### config.mk
export PLATFORM = asap7
export DESIGN_NAME = fir_tap_accum_flat
export DESIGN_NICKNAME = d
export VERILOG_FILES = /design/src/rtl/fir_pkg.sv /design/src/rtl/fir_tap_accum_if.sv /design/src/rtl/fir_out_fifo.sv /design/src/rtl/fir_tap_accum.sv /design/src/flat_wrapper.sv
export SDC_FILE = /design/constraint.sdc
export NUM_CORES = 1
export LEC_CHECK = 0
export ABC_CLOCK_PERIOD_IN_PS = 930
export BUFFER_PORTS_ARGS = -buffer_cell BUFx3_ASAP7_75t_R
export CAP_MARGIN = 20
export CORE_MARGIN = 1
export CORE_UTILIZATION = 50
export CORNER = BC
export DETAILED_ROUTE_END_ITERATION = 12
export PLACE_DENSITY_LB_ADDON = 0.1
export SYNTH_ARGS = -nofsm -noshare
export SYNTH_HDL_FRONTEND = slang
export SYNTH_SLANG_ARGS = --single-unit
### constraint.sdc
# times in ps, capacitances in fF
create_clock -name clk -period 930 [get_ports clk]
set_input_delay 93 -clock clk [delete_from_list [all_inputs] [get_ports clk]]
set_output_delay 93 -clock clk [all_outputs]
set_load 5 [all_outputs]
### src/rtl/fir_pkg.sv
// Shared definitions for the FIR tap accumulator: widths and the round/range-reduce helper.
// Build option: define FIR_ACC_SAT_EN to clamp out-of-range samples instead of wrapping.
package fir_pkg;

    localparam int unsigned FIR_SUM_WIDTH = 34;
    // Working width for the rounding helper; must exceed the accumulator width by at least one bit.
    localparam int unsigned FIR_MAX_W     = 64;

    function automatic int unsigned fir_acc_width(input int unsigned sum_w,
                                                  input int unsigned num_taps);
        return sum_w + 32'($clog2(num_taps));
    endfunction

    // Round half toward +inf, arithmetic shift, then reduce to out_w bits (sign-extended result).
    function automatic logic signed [FIR_MAX_W-1:0] fir_round_sat(
        input logic signed [FIR_MAX_W-1:0] total,
        input int unsigned                 shift,
        input int unsigned                 out_w
    );
        logic signed [FIR_MAX_W-1:0] r;
        logic signed [FIR_MAX_W-1:0] half;
`ifdef FIR_ACC_SAT_EN
        logic signed [FIR_MAX_W-1:0] lim;
`endif
        r    = total;
        half = '0;
        if (shift != 0) begin
            half = FIR_MAX_W'(1) << (shift - 1);
            r    = (total + half) >>> shift;
        end
`ifdef FIR_ACC_SAT_EN
        lim = FIR_MAX_W'(1) << (out_w - 1);
        if (r > lim - 1) begin
            r = lim - 1;
        end else if (r < -lim) begin
            r = -lim;
        end
`else
        r = (r <<< (FIR_MAX_W - out_w)) >>> (FIR_MAX_W - out_w);
`endif
        return r;
    endfunction

endpackage

### src/rtl/fir_tap_accum_if.sv
// Product-in / sample-out bundle of the FIR tap accumulator.
interface fir_tap_accum_if #(
    parameter int unsigned SUM_WIDTH = fir_pkg::FIR_SUM_WIDTH,
    parameter int unsigned OUT_WIDTH = 24,
    parameter int unsigned CNT_WIDTH = 3
);
    logic [SUM_WIDTH-1:0] in_sum;
    logic                 in_sum_vld;
    logic                 clear;
    logic [OUT_WIDTH-1:0] out_sample;
    logic                 out_sample_vld;
    logic                 out_sample_rdy;
    logic [CNT_WIDTH-1:0] tap_cnt;
    logic                 overrun;

    modport master (
        output in_sum, in_sum_vld, clear, out_sample_rdy,
        input  out_sample, out_sample_vld, tap_cnt, overrun
    );

    modport slave (
        input  in_sum, in_sum_vld, clear, out_sample_rdy,
        output out_sample, out_sample_vld, tap_cnt, overrun
    );
endinterface

### src/rtl/fir_out_fifo.sv
// Two-entry output queue with a registered head; push and pop in one cycle are both honoured.
module fir_out_fifo #(
    parameter int unsigned WIDTH = 24
) (
    input  logic             clk,
    input  logic             rst_n,
    input  logic             push_i,
    input  logic [WIDTH-1:0] data_i,
    input  logic             pop_i,
    output logic [WIDTH-1:0] data_o,
    output logic             empty_o,
    output logic             full_o
);
    localparam int unsigned DEPTH = 2;

    logic [WIDTH-1:0] mem_q [DEPTH];
    logic [WIDTH-1:0] mem_d [DEPTH];
    logic             wr_ptr_q, wr_ptr_d;
    logic             rd_ptr_q, rd_ptr_d;
    logic [1:0]       count_q, count_d;
    logic [WIDTH-1:0] head_q, head_d;
    logic             empty_q, empty_d;
    logic             full_q, full_d;
    logic             do_push, do_pop;

    // A push into a full queue is accepted only when the head leaves in the same cycle.
    always_comb begin
        do_pop   = pop_i && (count_q != 2'd0);
        do_push  = push_i && ((count_q != 2'(DEPTH)) || do_pop);
        mem_d    = mem_q;
        wr_ptr_d = wr_ptr_q;
        rd_ptr_d = rd_ptr_q;
        count_d  = count_q;
        if (do_push) begin
            mem_d[wr_ptr_q] = data_i;
            wr_ptr_d        = ~wr_ptr_q;
        end
        if (do_pop) begin
            rd_ptr_d = ~rd_ptr_q;
        end
        case ({do_push, do_pop})
            2'b10:   count_d = count_q + 2'd1;
            2'b01:   count_d = count_q - 2'd1;
            default: count_d = count_q;
        endcase
        head_d  = (count_d != 2'd0) ? mem_d[rd_ptr_d] : '0;
        empty_d = (count_d == 2'd0);
        full_d  = (count_d == 2'(DEPTH));
    end

    always_ff @(posedge clk or negedge rst_n) begin
        if (!rst_n) begin
            for (int unsigned i = 0; i < DEPTH; i++) begin
                mem_q[i] <= '0;
            end
            wr_ptr_q <= 1'b0;
            rd_ptr_q <= 1'b0;
            count_q  <= 2'd0;
            head_q   <= '0;
            empty_q  <= 1'b1;
            full_q   <= 1'b0;
        end else begin
            mem_q    <= mem_d;
            wr_ptr_q <= wr_ptr_d;
            rd_ptr_q <= rd_ptr_d;
            count_q  <= count_d;
            head_q   <= head_d;
            empty_q  <= empty_d;
            full_q   <= full_d;
        end
    end

    assign data_o  = head_q;
    assign empty_o = empty_q;
    assign full_o  = full_q;

endmodule

### src/rtl/fir_tap_accum.sv
// Accumulates NUM_TAPS tap products per output sample, rounds/scales/range-reduces, and queues it.
// Build option: define FIR_ACC_SAT_EN to saturate instead of wrap on range reduction.
module fir_tap_accum
    import fir_pkg::*;
#(
    parameter int unsigned SUM_WIDTH = FIR_SUM_WIDTH,
    parameter int unsigned NUM_TAPS  = 8,
    parameter int unsigned SHIFT     = 4,
    parameter int unsigned OUT_WIDTH = 24
) (
    input  logic          clk,
    input  logic          reset,
    fir_tap_accum_if.slave bus
);
    localparam int unsigned ACC_W = fir_acc_width(SUM_WIDTH, NUM_TAPS);
    localparam int unsigned CNT_W = $clog2(NUM_TAPS);

    logic signed [ACC_W-1:0] acc_q, acc_d;
    logic signed [ACC_W-1:0] in_ext;
    logic signed [ACC_W-1:0] total;
    logic [CNT_W-1:0]        tap_cnt_q, tap_cnt_d;
    logic                    overrun_q, overrun_d;
    logic                    last_tap;
    logic                    push;
    logic                    pop;
    logic [OUT_WIDTH-1:0]    sample;
    logic [OUT_WIDTH-1:0]    fifo_data;
    logic                    fifo_empty;
    logic                    fifo_full;

    assign in_ext   = ACC_W'($signed(bus.in_sum));
    assign total    = acc_q + in_ext;
    assign last_tap = (tap_cnt_q == CNT_W'(NUM_TAPS - 1));
    assign sample   = OUT_WIDTH'(fir_round_sat(FIR_MAX_W'(total), SHIFT, OUT_WIDTH));
    assign pop      = bus.out_sample_rdy && !fifo_empty;

    // Clear outranks a coincident product; the last product of a block is pushed, not stored.
    always_comb begin
        acc_d     = acc_q;
        tap_cnt_d = tap_cnt_q;
        push      = 1'b0;
        if (bus.clear) begin
            acc_d     = '0;
            tap_cnt_d = '0;
        end else if (bus.in_sum_vld) begin
            if (last_tap) begin
                acc_d     = '0;
                tap_cnt_d = '0;
                push      = 1'b1;
            end else begin
                acc_d     = total;
                tap_cnt_d = tap_cnt_q + CNT_W'(1);
            end
        end
        overrun_d = overrun_q || (push && fifo_full && !pop);
    end

    always_ff @(posedge clk or negedge reset) begin
        if (!reset) begin
            acc_q     <= '0;
            tap_cnt_q <= '0;
            overrun_q <= 1'b0;
        end else begin
            acc_q     <= acc_d;
            tap_cnt_q <= tap_cnt_d;
            overrun_q <= overrun_d;
        end
    end

    fir_out_fifo #(
        .WIDTH (OUT_WIDTH)
    ) u_out_fifo (
        .clk     (clk),
        .rst_n   (reset),
        .push_i  (push),
        .data_i  (sample),
        .pop_i   (pop),
        .data_o  (fifo_data),
        .empty_o (fifo_empty),
        .full_o  (fifo_full)
    );

    assign bus.out_sample     = fifo_data;
    assign bus.out_sample_vld = !fifo_empty;
    assign bus.tap_cnt        = tap_cnt_q;
    assign bus.overrun        = overrun_q;

endmodule
### src/flat_wrapper.sv
// flat-port wrapper written by rule: the top's interface ports become plain ports
module fir_tap_accum_flat import fir_pkg::*;
#(
    parameter int unsigned SUM_WIDTH = FIR_SUM_WIDTH,
    parameter int unsigned NUM_TAPS  = 8,
    parameter int unsigned SHIFT     = 4,
    parameter int unsigned OUT_WIDTH = 24
)
  (clk, reset, bus_in_sum, bus_in_sum_vld, bus_clear, bus_out_sample_rdy, bus_out_sample, bus_out_sample_vld, bus_tap_cnt, bus_overrun);
  fir_tap_accum_if #(.SUM_WIDTH(SUM_WIDTH), .OUT_WIDTH(OUT_WIDTH)) bus_i ();
  input  logic clk;
  input  logic reset;
  input wire logic [$bits(bus_i.in_sum)-1:0] bus_in_sum;
  input wire logic [$bits(bus_i.in_sum_vld)-1:0] bus_in_sum_vld;
  input wire logic [$bits(bus_i.clear)-1:0] bus_clear;
  input wire logic [$bits(bus_i.out_sample_rdy)-1:0] bus_out_sample_rdy;
  output wire logic [$bits(bus_i.out_sample)-1:0] bus_out_sample;
  output wire logic [$bits(bus_i.out_sample_vld)-1:0] bus_out_sample_vld;
  output wire logic [$bits(bus_i.tap_cnt)-1:0] bus_tap_cnt;
  output wire logic [$bits(bus_i.overrun)-1:0] bus_overrun;
  assign bus_i.in_sum = bus_in_sum;
  assign bus_i.in_sum_vld = bus_in_sum_vld;
  assign bus_i.clear = bus_clear;
  assign bus_i.out_sample_rdy = bus_out_sample_rdy;
  assign bus_out_sample = bus_i.out_sample;
  assign bus_out_sample_vld = bus_i.out_sample_vld;
  assign bus_tap_cnt = bus_i.tap_cnt;
  assign bus_overrun = bus_i.overrun;
  fir_tap_accum #(.SUM_WIDTH(SUM_WIDTH), .NUM_TAPS(NUM_TAPS), .SHIFT(SHIFT), .OUT_WIDTH(OUT_WIDTH)) u_core (.clk(clk), .reset(reset), .bus(bus_i));
endmodule
==> out/summary.txt, run 1 <==
WL/cell = 2.09 um
internal power = 393 uW
Total Power = 663 uW
f_max = 2470 MHz
Hold/Removal Path Class = flop to flop
share of power burned in registers = 0.293
die area = 283 sq um
combinational power share = 0.547
final worst-path cycle share = 0.436
drt initial violations = 245
Routed Antenna Nets = 0
R2R Path End = u_core.u_out_fifo.data_o[21]
share of cells above drive strength 1 = 0.394
Area Overhead vs Synth = 12.4%
num rows = 54
Max FO, Critical Path = 8
Post-Syn Instances = 759
Worst Tran Pin Value = 206 ps
Clock Path Buffers = 2
RSZ-0062 raised after global routing = no
crit path DAT = 444 ps
Clock transition at path regs = 25 ps
Post CTS Setup Buffer Count = 0
H-tree Lvls = 3
hold bufs inserted after CTS = 0
final net count = 955
Initial Utilization = 0.511
Avg Cell Area, Syn = 0.145 sq um
via count = 7636
kind of critical path = flop to flop
clock latency on the worst-skew pair = 53 ps
CTS Buf Count = 9
Leak Pwr = 71.1 nW
Synth area leader = DFFASRHQNx1
hold endpoint = u_core.bus.overrun
maximum vdd drop = 1.29 mV
most frequent cell after synthesis = DFFASRHQNx1
final wirelength = 2150 um
Mapped Area = 110 sq um
Fillers = 1118
Commonest cells post-synth = DFFASRHQNx1, AND2x2, INVx1, XNOR2x2, AO21x1
placed cells = 1013
WP data required = 969 ps
Yosys reg bits = 110
routed vias/inst = 7.42
hold-critical path depth = 1
Remaining DRCs = 0
Power Density = 5380 nW/um^2
Worst Setup End Kind = flop
# IOs = 68
vias in the first global route = 7113
clock share of power = 0.160
Max-Cap Viols = 0
DP Wirelength = 1600 um
Setup Skew = 6.40 ps
Unique masters post-synth = 45
first-pass GRT wire length = 3460 um
Synth top area share = 0.380
largest net degree at the start of global routing = 62
Slew Limit Headroom = 0.356
root buf cell = BUFx4
final worst slack = 525 ps
pre-CTS setup slack = 488 ps
R2R cell count = 12
FF-to-FF setup slack = 525 ps
YS warnings = 1
Slew Limit Fails = 0
final critical-path required period = 405 ps
Die Wd = 16.8 um
Synth area leaders = DFFASRHQNx1, AND2x2, XNOR2x2
placer congestion estimate = 0.555
Worst Hold Launch = u_core.u_out_fifo.full_o
Setup TNS = 0 ps
Sw Share = 0.408
die height = 16.8 um
Top FF cell, synth = DFFASRHQNx1
CTS Sinks = 110
register area share after synthesis = 0.380
Worst Setup Start Kind = flop
core area = 215 sq um
grt total ovfl = 0
ys async rst share = 1.00
Final Hold Viols = 0
Ant. Diodes = 0
Psw = 270 uW
GRT Total Usage = 0.0926
status = finished clean
Fin Hold WS = 36.0 ps
non-filler cells, final = 1029
Finish-stage setup viols = 0
PostCTS Resize Cnt = 0
DRT Pass-1 Iters = 4
launch point of the worst reg-to-reg path = u_core.acc_q[2]
CTS tree = done
number of buffers added on ports = 61
[sequential cells by signal, summed over array words and instances (netlist names)]
name / count
u_core.bus.overrun: 1
u_core.u_out_fifo.empty_o: 1
u_core.u_out_fifo.count_q: 2
u_core.acc_q: 28
u_core.u_out_fifo.data_o: 24
u_core.u_out_fifo.mem_q: 48
u_core.u_out_fifo.rd_ptr_q: 1
u_core.u_out_fifo.wr_ptr_q: 1
u_core.bus.tap_cnt: 3
u_core.u_out_fifo.full_o: 1
[metrics by stage]
stage | util | instance area (sq um)
2_1_floorplan | - | 115
3_3_place_gp | 0.563 | 121
3_5_place_dp | 0.563 | 121
4_1_cts | 0.574 | 123
5_1_grt | 0.574 | 123
6_report | 0.574 | 123
[cell type report]
class / instances / area (sq um) / share of cell area
well taps: 108 / 3.15 / 0.0255
multi-input cells: 551 / 62.8 / 0.509
clock inverters: 5 / 0.991 / 0.00804
repair buffers: 62 / 5.42 / 0.0440
tie cells: 110 / 4.81 / 0.0390
inverters: 72 / 3.21 / 0.0260
clock buffers: 11 / 1.33 / 0.0108
flip-flops and latches: 110 / 41.7 / 0.338
[cell families after synthesis]
| kind of cell | Yosys count | synth area share |
|---|---|---|
| and+or+nand+nor | 244 | 0.209 |
| buffers and inverters | 97 | 0.0478 |
| DFF | 110 | 0.380 |
| xor gates and xnor gates | 73 | 0.107 |
| other | 1 | 0.000399 |
| adders and majority gates | 10 | 0.0120 |
| AOI/OAI and AO/OA | 224 | 0.244 |
[how the worst max path moves through the flow]
stage / startpoint / to / slack [ps]
2_1_floorplan: bus_in_sum[3] / u_core.u_out_fifo.data_o[21] / 528
3_3_place_gp: bus_in_sum[4] / u_core.u_out_fifo.data_o[21] / 489
3_5_place_dp: bus_in_sum[4] / u_core.u_out_fifo.data_o[21] / 488
4_1_cts: u_core.acc_q[2] / u_core.u_out_fifo.data_o[21] / 528
5_1_grt: u_core.acc_q[5] / u_core.u_out_fifo.data_o[21] / 516
6_report: u_core.acc_q[2] / u_core.u_out_fifo.data_o[21] / 525
[power groups by stage]
stage	Clock, mW	Sequential (mW)	Combinational [mW]
2_1_floorplan	0	0.196	0.307
3_3_place_gp	0	0.198	0.360
3_5_place_dp	0	0.199	0.363
4_1_cts	0.108	0.194	0.363
5_1_grt	0.113	0.196	0.378
6_report	0.106	0.194	0.363
[layout by cell type (no fill, tap or decap), types with 4 or more instances in the layout]
master,count
OR2x2,22
BUFx3,62
AOI211x1,8
AOI21x1,27
AO32x1,28
AO22x1,11
AND5x1,4
NAND2x1,30
OR3x1,11
TIEHIx1,110
INVx1,70
AND4x1,6
AO31x2,5
OAI21x1,15
AND2x2,99
OA21x2,33
MAJx2,10
AO21x1,50
OA211x2,26
AND3x1,34
DFFASRHQNx1,110
NOR2x1,19
XNOR2x2,52
NAND3x1,8
OA31x2,5
BUFx4,9
AO221x1,4
XOR2x2,20
[worst max-delay path, stage by stage (launching register included)]
cell	delay, ps
DFFASRHQNx1	70
INVx4	10
AO21x1	17
OA222x2	29
AO221x2	33
AOI211x1	22
AND5x2	37
AND5x2	34
AND4x1	43
AND3x1	26
XOR2x2	29
OA211x2	20
OA21x2	17
[metal layers]
metal | vias up | global-route usage | wire length [um] | share of wire
M1 | 2853 | - | - | -
M2 | 4381 | 0.220 | 840 | 0.39
M3 | 353 | 0.192 | 1090 | 0.51
M4 | 49 | 0.0188 | 165 | 0.077
M5 | 0 | 0.0203 | 52 | 0.024
M6 | 0 | 0 | 0 | 0
M7 | - | 0 | 0 | 0
(Power assumes the default switching activity.)
==> inputs of run 2 (changes only) <==
--- a/config.mk
+++ b/config.mk
@@ -5,7 +5,8 @@
 export SDC_FILE = /design/constraint.sdc
 export NUM_CORES = 1
 export LEC_CHECK = 0
-export ABC_CLOCK_PERIOD_IN_PS = 930
+export ABC_AREA = 1
+export ABC_CLOCK_PERIOD_IN_PS = 380
 export BUFFER_PORTS_ARGS = -buffer_cell BUFx3_ASAP7_75t_R
 export CAP_MARGIN = 20
 export CORE_MARGIN = 1
==> constraint.sdc (replaced) <==
# times in ps, capacitances in fF
create_clock -name clk -period 380 [get_ports clk]
set_input_delay 38 -clock clk [delete_from_list [all_inputs] [get_ports clk]]
set_output_delay 38 -clock clk [all_outputs]
set_load 5 [all_outputs]
==> run 2 against run 1 <==
Against the previous run: worst hold slack lost 27 ps; count of clock-buffer cells in the layout shrank 2; first-iteration DRC count shrank 41%; global-route usage shrank 0.31 points; routed wire length shrank 0.56%; sequential share of layout area shrank 2.4 points; critical path type unchanged; critical endpoint is now u_core.u_out_fifo.data_o[20].
==> out/summary.txt, run 2 <==
status = finished clean
Die Wd = 17.4 um
Most flops, register = u_core.u_out_fifo.mem_q
DRT Pass-1 Iters = 3
Slew Limit Fails = 0
vias in the first global route = 7103
Commonest cells post-synth = INVx1, DFFASRHQNx1, NAND2x1, NOR2x1, AOI21x1
drt initial violations = 144
Worst Setup End Kind = flop
Initial Utilization = 0.509
Hold/Removal Path Class = input port to asynchronous set/reset pin
RSZ-0062 raised after global routing = no
grt total ovfl = 0
crit path DAT = 409 ps
first-pass GRT wire length = 3490 um
CTS Sinks = 110
Setup Skew = 5.48 ps
kind of critical path = flop to flop
Clock transition at path regs = 27 ps
Final Hold Viols = 0
die height = 17.4 um
most frequent cells in the layout = INVx1, DFFASRHQNx1, TIEHIx1
largest net degree at the start of global routing = 57
slowest stage cell, crit path = DFFASRHQNx1
pre-CTS setup slack = 25.3 ps
routed vias/inst = 6.54
Finish-stage setup viols = 0
Mapped Area = 118 sq um
final worst-path cycle share = 0.952
PostCTS Resize Cnt = 0
via count = 7728
Synth top area share = 0.353
final critical-path required period = 362 ps
CTS tree = done
root buf cell = BUFx4
Synth area leaders = DFFASRHQNx1, XOR2x2, NAND2x1
Post CTS Setup Buffer Count = 0
f_max = 2760 MHz
core area = 232 sq um
Setup TNS = 0 ps
Yosys reg bits = 110
Post-Syn Instances = 894
Slew Limit Headroom = 0.429
critical path, cell by cell = INVx1 > NAND2x1 > AOI21x1 > AOI21x1 > OAI21x1 > XOR2x2 > NOR2x2 > NAND3x2 > NOR2x2 > NAND3x2 > NOR2x2 > AOI21x1 > OAI21x1 > NAND3x1 > AOI21x1
final wirelength = 2140 um
# IOs = 68
Synth area leader = DFFASRHQNx1
CP max stage delay = 63 ps
Area Overhead vs Synth = 12.6%
final net count = 1104
Worst Tran Pin Value = 183 ps
most frequent cell after synthesis = INVx1
share of cells above drive strength 1 = 0.265
Unique masters post-synth = 34
placer congestion estimate = 0.565
Max FO, Critical Path = 10
commonest non-fill, non-tap cell in the layout = INVx1
YS warnings = 1
WP data required = 427 ps
ys async rst share = 1.00
Remaining DRCs = 0
die area = 301 sq um
crit-path most repeated cell = AOI21x1
clock latency on the worst-skew pair = 53 ps
Crit path max-delay family = simple AND/OR/NAND/NOR gates
GRT Total Usage = 0.0895
Power Density = 14700 nW/um^2
num rows = 56
CTS Buf Count = 9
Routed Antenna Nets = 0
DP Wirelength = 1660 um
H-tree Lvls = 3
number of buffers added on ports = 61
Max-Cap Viols = 0
final worst slack = 18.2 ps
Worst Setup Start Kind = flop
Ant. Diodes = 0
maximum vdd drop = 8.06 mV
Avg Cell Area, Syn = 0.132 sq um
WL/cell = 1.81 um
register area share after synthesis = 0.353
Leak Pwr = 74.8 nW
number of flip-flops under the largest register name = 48
Clock Path Buffers = 2
CP Buf/Inv Count = 1
Top FF cell, synth = DFFASRHQNx1
==> run 2: cell count changes after synthesis, sizes merged, moves of 11 or more <==
cell and change:
INV +84, XNOR2 -27, NOR2 +73, NAND3 +15, OA211 -23, XOR2 +37, NAND2 +62, AOI21 +39
OR2 -16, OAI21 +50, OR3 -11, AO22 -12, AND3 -28, AND2 -37
==> run 2: worst min-delay path: stages <==
cell and delay (ps):
BUFx2 10, BUFx2 11, BUFx3 33
==> run 2: layer usage <==
metal	vias up	global-route usage	wire (um)
M7	-	0	0
M6	0	0	0
M5	0	0.0196	42
M4	40	0.0157	156
M3	297	0.179	1050
M2	4334	0.224	891
M1	3057	-	-
==> run 2: area by class of cell <==
cell class                 instances  area, sq um
sequential                       110         41.7
tap                              112         3.27
clock inverter                     7         1.36
timing repair buffer              73         6.42
fill                            1331         99.0
tie                              110         4.81
multi-input combinational        605         67.5
clock buffer                       9        0.919
inverter                         156         6.93
==> run 2: cell families (layout without fill, tap and decap cells) <==
logic type,count (synthesis),count (layout),synth area share
AND/OR/NAND/NOR,291,291,0.242
buffers and inverters,178,245,0.0744
other,1,110,0.000371
adder cells (fa/ha/maj),1,1,0.00111
XOR/XNOR,83,83,0.113
AO/OA/AOI/OAI,230,230,0.216
flip-flops,110,110,0.353
==> run 2: stage by stage <==
stage          power (mW)  hold slack, ps   util  std cells  instance area [sq um]
2_1_floorplan        1.53            12.2      -       1003                    123
3_3_place_gp         1.73            42.1  0.563       1164                    130
3_5_place_dp         1.73            42.3  0.563       1164                    130
4_1_cts              1.97            5.02  0.573       1181                    133
5_1_grt              2.03            6.93  0.573       1182                    133
6_report             1.96            8.91  0.573       1182                    133
==> run 2: worst paths after layout <==
path                             startpoint                            to  slack [ps]  cells after the start
max                         u_core.acc_q[2]  u_core.u_out_fifo.data_o[20]          18                     15
min                                   reset              u_core.acc_q[20]           9                      3
max reg2reg                 u_core.acc_q[2]  u_core.u_out_fifo.data_o[20]          18                     15
min reg2reg                u_core.acc_q[27]              u_core.acc_q[27]          43                      1
max in group asynchronous             reset     u_core.u_out_fifo.empty_o         279                      3
min in group clk             bus_in_sum_vld               u_core.acc_q[0]          10                      3
==> run 2: timing repair <==
item | 4_1_cts | 5_1_grt
hold endpoints to repair | 3 | 2
endpoints found under the setup margin | 0 | 0
hold buffers | 1 | 1
==> run 2: power by group <==
group	internal [mW]	switching (mW)	total [mW]	leakage [nW]
Clock	0.0750	0.171	0.246	1.31
Sequential	0.471	0.0392	0.510	12.9
Combinational	0.513	0.688	1.20	60.5
==> inputs of run 3 (changes only) <==
--- a/config.mk
+++ b/config.mk
@@ -9,8 +9,10 @@
 export ABC_CLOCK_PERIOD_IN_PS = 380
 export BUFFER_PORTS_ARGS = -buffer_cell BUFx3_ASAP7_75t_R
 export CAP_MARGIN = 20
-export CORE_MARGIN = 1
-export CORE_UTILIZATION = 50
+export CELL_PAD_IN_SITES_DETAIL_PLACEMENT = 1
+export CELL_PAD_IN_SITES_GLOBAL_PLACEMENT = 1
+export CORE_MARGIN = 2
+export CORE_UTILIZATION = 49
 export CORNER = BC
 export DETAILED_ROUTE_END_ITERATION = 12
 export PLACE_DENSITY_LB_ADDON = 0.1
==> run 3 against run 2 <==
Against the previous run: register-to-register slack is essentially flat; via count grew 1.1%; non-clock buffer count grew 5; sequential share of layout area shrank 0.055 points; global-route usage shrank 1.3 points; flip-flop and latch count is the same; final cell count grew 0.42%; largest cell class unchanged; largest power group unchanged; highest routed layer unchanged.
==> out/summary.txt, run 3 (synthesis gave the netlist of run 2 again) <==
status = finished clean
Clock Path Buffers = 2
CP max stage delay = 64 ps
CP Buf/Inv Count = 2
FF-to-FF setup slack = 19 ps
critical path, cell by cell = NOR2x1 > AOI21x1 > NOR2x1 > OAI21x1 > INVx1 > NAND2x2 > NAND2x1 > AOI21x1 > XOR2x2 > NOR2x1 > NAND2x1 > INVx1 > NAND2x1 > NOR2x1 > OAI21x1 > NAND3x1 > AOI21x1
grt total ovfl = 0
most frequent cells in the layout = INVx1, DFFASRHQNx1, TIEHIx1
DRT Pass-1 Iters = 3
share of cells above drive strength 1 = 0.269
Ant. Diodes = 0
non-filler cells, final = 1187
pre-CTS setup slack = 19.8 ps
die area = 381 sq um
final net count = 1109
root buf cell = BUFx4
Max FO, Critical Path = 6
Power Density = 14800 nW/um^2
f_max = 2770 MHz
num rows = 56
H-tree Lvls = 3
Initial Utilization = 0.505
Most flops, register = u_core.u_out_fifo.mem_q
first-pass GRT wire length = 3810 um
Slew Limit Fails = 0
Fillers = 1778
Clock transition at path regs = 26 ps
# IOs = 68
Worst Setup Start Kind = flop
Worst Tran Pin Value = 157 ps
crit-path most repeated cell = NOR2x1
PostCTS Resize Cnt = 0
Leak Pwr = 75.2 nW
Die Wd = 19.5 um
via count = 7814
RSZ-0062 raised after global routing = no
die height = 19.5 um
WP data required = 420 ps
drt initial violations = 182
final worst slack = 18.6 ps
area of the multi-input gates = 67.5 sq um
final critical-path required period = 361 ps
CTS tree = done
GRT Total Usage = 0.0763
Area Overhead vs Synth = 12.8%
vias in the first global route = 7536
Setup TNS = 0 ps
DP Wirelength = 1890 um
Hold/Removal Path Class = input port to asynchronous set/reset pin
Final Hold Viols = 0
largest net degree at the start of global routing = 55
Crit path max-delay family = simple AND/OR/NAND/NOR gates
routed vias/inst = 6.58
core area = 234 sq um
final worst-path cycle share = 0.951
commonest non-fill, non-tap cell in the layout = INVx1
Remaining DRCs = 0
placer congestion estimate = 0.580
register area = 41.7 sq um
number of buffers added on ports = 61
WL/cell = 2.02 um
CTS Sinks = 110
Max-Cap Viols = 0
final wirelength = 2390 um
Fin Hold WS = 4.20 ps
number of flip-flops under the largest register name = 48
Routed Antenna Nets = 0
placed cells = 1168
maximum vdd drop = 5.96 mV
CTS Buf Count = 9
Finish-stage setup viols = 0
crit path DAT = 402 ps
kind of critical path = flop to flop
utilization after layout = 0.570
Setup Skew = 5.86 ps
clock latency on the worst-skew pair = 53 ps
Worst Setup End Kind = flop
slowest stage cell, crit path = DFFASRHQNx1
Slew Limit Headroom = 0.510
-- run 3: layout make-up --
| type | count | area share |
|---|---|---|
| timing repair buffer | 78 | 0.0512 |
| inverter | 156 | 0.0520 |
| tie | 110 | 0.0361 |
| clock buffer | 11 | 0.00876 |
| sequential | 110 | 0.313 |
| clock inverter | 5 | 0.00712 |
| tap | 112 | 0.0245 |
| multi-input combinational | 605 | 0.507 |
-- run 3: final timing paths --
path,from,to,cells past startpoint
worst max-delay path,u_core.acc_q[1],u_core.u_out_fifo.data_o[22],17
worst min-delay path,reset,u_core.acc_q[19],2
worst max register to register,u_core.acc_q[1],u_core.u_out_fifo.data_o[22],17
worst min register to register,u_core.acc_q[27],u_core.acc_q[27],1
max in group asynchronous,reset,u_core.u_out_fifo.wr_ptr_q,3
min in group clk,bus_in_sum_vld,u_core.bus.tap_cnt[2],3
-- run 3: where the power goes --
part	internal [mW]	switching, mW
clock	0.0855	0.163
combinational	0.519	0.698
sequential	0.470	0.0388
-- run 3: routing by layer --
metal	wire length, um	track usage	share of wire
M2	983	0.179	0.41
M3	1190	0.159	0.50
M4	165	0.0153	0.069
M5	48	0.0154	0.020
M7	0	0	0
M6	0	0	0
-- run 3: stage by stage --
stage	power [mW]	cell area, sq um
after floorplan	1.53	123
after global placement	1.74	131
after detailed placement	1.75	131
after CTS	1.99	133
after global routing	2.05	133
final	1.97	133
-- run 3: timing repair --
action / CTS / global route
endpoints found under the setup margin: 0 / 1
setup buffers: 0 / 2
hold endpoints to repair: 4 / 0
hold buffers: 1 / 0
